$ cat src/rtl/traffic_intersection_ctrl.sv
// Two-road intersection controller: all-red clearance, ped walk with green truncation,
// night flashing-yellow mode. All durations are in clk cycles.
module traffic_intersection_ctrl #(
  parameter int CNT_W       = 8,
  parameter int GREEN_TIME  = 60,
  parameter int MIN_GREEN   = 20,
  parameter int YELLOW_TIME = 3,
  parameter int ALLRED_TIME = 2,
  parameter int PED_TIME    = 10,
  parameter int FLASH_HALF  = 25
) (
  input  logic       clk,
  input  logic       rst,
  input  logic       ped_req_ns,
  input  logic       ped_req_ew,
  input  logic       night_mode,
  output logic       ns_red,
  output logic       ns_yellow,
  output logic       ns_green,
  output logic       ew_red,
  output logic       ew_yellow,
  output logic       ew_green,
  output logic       walk_ns,
  output logic       walk_ew,
  output logic [2:0] phase
);

  typedef enum logic [2:0] {
    AR_TO_NS  = 3'd0,
    NS_GREEN  = 3'd1,
    NS_YELLOW = 3'd2,
    AR_TO_EW  = 3'd3,
    EW_GREEN  = 3'd4,
    EW_YELLOW = 3'd5,
    FLASH     = 3'd6
  } state_t;

  localparam logic [CNT_W-1:0] GREEN_LAST  = CNT_W'(GREEN_TIME - 1);
  localparam logic [CNT_W-1:0] MIN_LAST    = CNT_W'(MIN_GREEN - 1);
  localparam logic [CNT_W-1:0] YELLOW_LAST = CNT_W'(YELLOW_TIME - 1);
  localparam logic [CNT_W-1:0] ALLRED_LAST = CNT_W'(ALLRED_TIME - 1);
  localparam logic [CNT_W-1:0] FLASH_LAST  = CNT_W'(FLASH_HALF - 1);
  // One extra bit so PED_TIME == 2^CNT_W still compares correctly.
  localparam logic [CNT_W:0]   PED_LEN     = (CNT_W + 1)'(PED_TIME);

  state_t             state_q, state_d;
  logic [CNT_W-1:0]   cnt_q, cnt_d;
  logic               pend_ns_q, pend_ns_d;
  logic               pend_ew_q, pend_ew_d;
  logic               walk_arm_ns_q, walk_arm_ns_d;
  logic               walk_arm_ew_q, walk_arm_ew_d;
  logic               flash_ph_q, flash_ph_d;

  always_comb begin
    state_d       = state_q;
    cnt_d         = cnt_q + CNT_W'(1);
    pend_ns_d     = pend_ns_q | ped_req_ns;
    pend_ew_d     = pend_ew_q | ped_req_ew;
    walk_arm_ns_d = walk_arm_ns_q;
    walk_arm_ew_d = walk_arm_ew_q;
    flash_ph_d    = flash_ph_q;
    case (state_q)
      AR_TO_NS: if (cnt_q == ALLRED_LAST) begin
        cnt_d = '0;
        if (night_mode) begin
          state_d    = FLASH;
          flash_ph_d = 1'b1;
        end else begin
          state_d       = NS_GREEN;
          walk_arm_ns_d = pend_ns_q | ped_req_ns;
          pend_ns_d     = ped_req_ns;   // a request on the clear cycle survives
        end
      end
      NS_GREEN: if (cnt_q == GREEN_LAST || (pend_ew_q && cnt_q >= MIN_LAST)) begin
        state_d       = NS_YELLOW;
        cnt_d         = '0;
        walk_arm_ns_d = 1'b0;
      end
      NS_YELLOW: if (cnt_q == YELLOW_LAST) begin
        state_d = AR_TO_EW;
        cnt_d   = '0;
      end
      AR_TO_EW: if (cnt_q == ALLRED_LAST) begin
        cnt_d = '0;
        if (night_mode) begin
          state_d    = FLASH;
          flash_ph_d = 1'b1;
        end else begin
          state_d       = EW_GREEN;
          walk_arm_ew_d = pend_ew_q | ped_req_ew;
          pend_ew_d     = ped_req_ew;
        end
      end
      EW_GREEN: if (cnt_q == GREEN_LAST || (pend_ns_q && cnt_q >= MIN_LAST)) begin
        state_d       = EW_YELLOW;
        cnt_d         = '0;
        walk_arm_ew_d = 1'b0;
      end
      EW_YELLOW: if (cnt_q == YELLOW_LAST) begin
        state_d = AR_TO_NS;
        cnt_d   = '0;
      end
      FLASH: begin
        if (!night_mode) begin
          state_d    = AR_TO_NS;
          cnt_d      = '0;
          flash_ph_d = 1'b0;
        end else if (cnt_q == FLASH_LAST) begin
          flash_ph_d = ~flash_ph_q;
          cnt_d      = '0;
        end
      end
      default: begin
        state_d = AR_TO_NS;
        cnt_d   = '0;
      end
    endcase
  end

  always_ff @(posedge clk or posedge rst) begin
    if (rst) begin
      state_q       <= AR_TO_NS;
      cnt_q         <= '0;
      pend_ns_q     <= 1'b0;
      pend_ew_q     <= 1'b0;
      walk_arm_ns_q <= 1'b0;
      walk_arm_ew_q <= 1'b0;
      flash_ph_q    <= 1'b0;
    end else begin
      state_q       <= state_d;
      cnt_q         <= cnt_d;
      pend_ns_q     <= pend_ns_d;
      pend_ew_q     <= pend_ew_d;
      walk_arm_ns_q <= walk_arm_ns_d;
      walk_arm_ew_q <= walk_arm_ew_d;
      flash_ph_q    <= flash_ph_d;
    end
  end

  always_comb begin
    ns_red    = 1'b0;
    ns_yellow = 1'b0;
    ns_green  = 1'b0;
    ew_red    = 1'b0;
    ew_yellow = 1'b0;
    ew_green  = 1'b0;
    walk_ns   = 1'b0;
    walk_ew   = 1'b0;
    phase     = state_q;
    case (state_q)
      NS_GREEN: begin
        ns_green = 1'b1;
        ew_red   = 1'b1;
        walk_ns  = walk_arm_ns_q && ({1'b0, cnt_q} < PED_LEN);
      end
      NS_YELLOW: begin
        ns_yellow = 1'b1;
        ew_red    = 1'b1;
      end
      EW_GREEN: begin
        ew_green = 1'b1;
        ns_red   = 1'b1;
        walk_ew  = walk_arm_ew_q && ({1'b0, cnt_q} < PED_LEN);
      end
      EW_YELLOW: begin
        ew_yellow = 1'b1;
        ns_red    = 1'b1;
      end
      FLASH: begin
        ns_yellow = flash_ph_q;
        ew_yellow = flash_ph_q;
      end
      default: begin
        ns_red = 1'b1;
        ew_red = 1'b1;
      end
    endcase
  end

endmodule

$ cat config.mk
export PLATFORM = asap7
export DESIGN_NAME = traffic_intersection_ctrl
export DESIGN_NICKNAME = d
export VERILOG_FILES = /design/src/rtl/traffic_intersection_ctrl.sv
export SDC_FILE = /design/constraint.sdc
export NUM_CORES = 1
export LEC_CHECK = 0
export BUFFER_PORTS_ARGS = -buffer_cell BUFx2_ASAP7_75t_R
export CAP_MARGIN = 20
export CELL_PAD_IN_SITES_DETAIL_PLACEMENT = 1
export CELL_PAD_IN_SITES_GLOBAL_PLACEMENT = 1
export CORE_AREA = 3 3 9.3 9.5
export CORNER = WC
export CTS_CLUSTER_DIAMETER = 50
export CTS_CLUSTER_SIZE = 20
export DETAILED_ROUTE_END_ITERATION = 12
export DIE_AREA = 0 0 12.3 12.5
export GPL_ROUTABILITY_DRIVEN = 0
export PLACE_DENSITY = 0.77
export SLEW_MARGIN = 20
export SYNTH_ARGS = -nofsm -noshare
export SYNTH_HDL_FRONTEND = slang
export SYNTH_SLANG_ARGS = --single-unit
$ cat constraint.sdc
# times in ps, capacitances in fF
create_clock -name clk -period 660 [get_ports clk]
set_clock_uncertainty 15 [all_clocks]
set_input_delay 132 -clock clk [delete_from_list [all_inputs] [get_ports clk]]
set_output_delay 132 -clock clk [all_outputs]
set_load 1 [all_outputs]
==> summary.txt <==
Global routing
  – First-pass GRT wire length: 638 um
  – All-Layer GR Usage: 0.0323
  – Vias in the first global route: 1259
  – Total global routing overflow: 0
  – Largest net degree at the start of global routing: 17

Clocking
  – Worst-Skew Late Latency: ~66 ps
  – # Post-CTS Setup Buffers: 0
  – Post-CTS sizing: 0
  – Clock buffer depth: 2
  – Clk sinks: 16
  – Num CTS Buffers: 3
  – # hold bufs at CTS: 0
  – Root Driver: BUFx2
  – H-Tree Depth: 1
  – CTS tree: built
  – CTS clk-pin slew, worst paths: approximately 47 ps

Worst setup path
  – Worst setup path class: register to output pin
  – Worst R2R Setup Slack: approximately 130 ps
  – Cells on worst reg2reg path: 6
  – Crit Path Max Fanout: 13
  – CP endpoint kind: output pin
  – Worst r2r src: cnt_q[3]$_DFF_PP0_
  – Startpoint Class: register
  – Worst endpoint required time: approximately 500 ps
  – RR Endpoint: phase[1]$_DFFE_PP0P_
  – Worst path arrival time: 420 ps

STA
  – Post-route minimum period: 567 ps
  – Max frequency: 1760 MHz
  – Final hold vios: 0
  – Slew margin rel.: 0.352
  – Unrepaired setup endpoints after global routing: no
  – Finish-stage setup viols: 0
  – Setup TNS: 0 ps
  – Fin Hold WS: slightly above 70 ps
  – Final period util: 0.860
  – Worst Tran Pin Value: a little over 200 ps
  – Max Transition Viols Final: 0

Power
  – Worst vdd ir: ~0.0023 V
  – Leakage power: 198 nW
  – P per Cell Area: approximately 7500 mW/mm2
  – Design Power: between 100 and 150 uW
  – Switching Share: 0.433
  – Switching pwr: around 63 uW
  – Clock share of power: 0.103
  – Combinational power share: 0.612
  – Internal: 82.9 uW
  – Sequential Power Share: 0.284

Route
  – Routed Antenna Nets: 0
  – Residual DRC: 0
  – DRT Wirelength: about 410 um
  – Initial DRC Count: 26
  – Vias: 1367
  – Drt first pass iters: 2
  – DR vias/cell: approximately 6.6
  – Drt wl/cell: roughly 2 um

Place
  – Placed Cells: 202
  – IO Port Bufs: 15
  – Post-DP HPWL: roughly 320 um

Min path
  – Hold Path Stages: 2
  – Worst hold path type: input pin to register
  – Hold Path Sink: pend_ew_q$_DFF_PP0_
  – Hold Startpoint: ped_req_ew

Final layout
  – Fin cells: approximately 200
  – Layout fillers: 279
  – ANT cells: 0
  – P&R area growth vs syn: 14.3%
  – # nets final: roughly 170
  – Layout cell share with drive strength beyond 1: 0.313

Synthesis
  – Syn Area/Cell: around 0.13 um2
  – Count of cell types in the netlist: 27
  – Yosys warning count: 1
  – Synth Cell Area: around 17 um2
  – Mapped Cells: 137
  – Seq cells post-synth: 16
  – Seq/Total Area, Yosys: 0.354

Floorplanning
  – Die Ht: between 10 and 15 um
  – CORE AREA: around 39 um2
  – Die area: between 150 and 200 um2
  – Die Wd: around 12 um
  – Initial Util: 0.440
  – # rows: 23
  – # IOs: 16

Flow run
  – Max-Cap Viols: 0

Run status
  – Status: finished clean
==> metrics by stage <==
stage / cell area (um2) / utilization / setup WS [ps]
2_1_floorplan: 17.8 / - / 180
3_3_place_gp: 19.2 / 0.493 / 150
3_5_place_dp: 19.2 / 0.493 / 145
4_1_cts: 19.6 / 0.503 / 94.5
5_1_grt: 19.6 / 0.503 / 76.9
6_report: 19.6 / 0.503 / 92.6
==> power by group through the flow <==
| stage | clock [mW] | combinational, mW | sequential (mW) |
|---|---|---|---|
| detailed placement | 0 | 0.0896 | 0.0422 |
| global placement | 0 | 0.0889 | 0.0417 |
| CTS | 0.0152 | 0.0903 | 0.0415 |
| finish | 0.0151 | 0.0896 | 0.0417 |
| floorplan | 0 | 0.0883 | 0.0339 |
| global route | 0.0159 | 0.0952 | 0.0425 |
==> worst max-delay path: stages, from the launching register on <==
cell and delay [ps]:
DFFASRHQNx1 159, INVx2 45, NAND2x1 44, OA21x2 48
NOR2x1 14, BUFx2 42
==> cells by family after synthesis <==
logic type      count (synthesis)  synth area share
buf+inv                        26             0.101
other cells                     1           0.00255
xor+xnor                        1           0.00936
compound gates                 34             0.214
flops                          16             0.354
simple gates                   59             0.318
==> per-layer routing <==
| layer | vias to the layer above | track usage | wire [um] |
|---|---|---|---|
| M4 | 13 | 0.00885 | 26 |
| M6 | 0 | 0 | 0 |
| M1 | 512 | - | - |
| M5 | 0 | 0.0110 | 15 |
| M7 | - | 0 | 0 |
| M2 | 765 | 0.0703 | 160 |
| M3 | 77 | 0.0654 | 203 |
==> state kept, by name, summed over array words and instances, names as in the netlist <==
register / cells
walk_arm_ns_q: 1
flash_ph_q: 1
phase: 3
pend_ns_q: 1
cnt_q: 8
walk_arm_ew_q: 1
pend_ew_q: 1
==> cells in the mapped netlist (all sizes together) <==
cell type  instances  share of area
OR5                1         0.0068
NOR2               5          0.026
OR3                8          0.041
OR4                2          0.012
AND2               6          0.031
NAND3              1         0.0094
AND4               7          0.042
NAND2             10          0.051
AOI21              2          0.014
INV               15          0.041
OAI21              3          0.020
OA211              9          0.061
AOI22              1         0.0085
AO21               9          0.046
OR2                5          0.026
AND3              12          0.061
AO32               3          0.020
AND5               2          0.014
DFFASRHQN         16           0.35
OA21               6          0.036
XOR2               1         0.0094
BUF               11          0.060
TIEHI              1         0.0026
OA22               1         0.0085
==> final cells by class <==
cell class,instances,area (um2),share of cell area
timing repair buffer,15,1.09,0.0558
tap,46,1.34,0.0685
inverter,15,0.700,0.0357
tie,16,0.700,0.0357
multi-input combinational,94,9.29,0.474
clock buffer,4,0.394,0.0201
sequential,16,6.07,0.310
==> cells in the final DEF (no fill, tap or decap) <==
cell type,netlist,routed
AND2x2,6,6
AND3x1,12,12
AND4x1,7,7
AND5x1,2,2
AO21x1,9,9
AO32x1,3,3
AOI21x1,2,2
AOI22x1,1,1
BUFx2,7,18
BUFx8,0,1
DFFASRHQNx1,16,16
INVx1,12,12
INVx2,3,3
NAND2x1,10,10
NAND3x1,1,1
NOR2x1,5,5
OA211x2,9,9
OA21x2,6,6
OA22x2,1,1
OAI21x1,3,3
OR2x2,5,5
OR3x1,8,8
OR4x1,2,2
OR5x1,1,1
TIEHIx1,1,16
XOR2x2,1,1
==> worst max-delay path by stage <==
stage / start / endpoint / cells past startpoint
6_report: phase[1]$_DFFE_PP0P_ / ew_yellow / 5
4_1_cts: phase[2]$_DFFE_PP0P_ / walk_ew / 4
3_3_place_gp: cnt_q[3]$_DFF_PP0_ / cnt_q[7]$_DFF_PP0_ / 6
3_5_place_dp: cnt_q[3]$_DFF_PP0_ / cnt_q[7]$_DFF_PP0_ / 6
5_1_grt: phase[1]$_DFFE_PP0P_ / ew_yellow / 5
2_1_floorplan: cnt_q[4]$_DFF_PP0_ / cnt_q[1]$_DFF_PP0_ / 8
(Power assumes the default switching activity.)
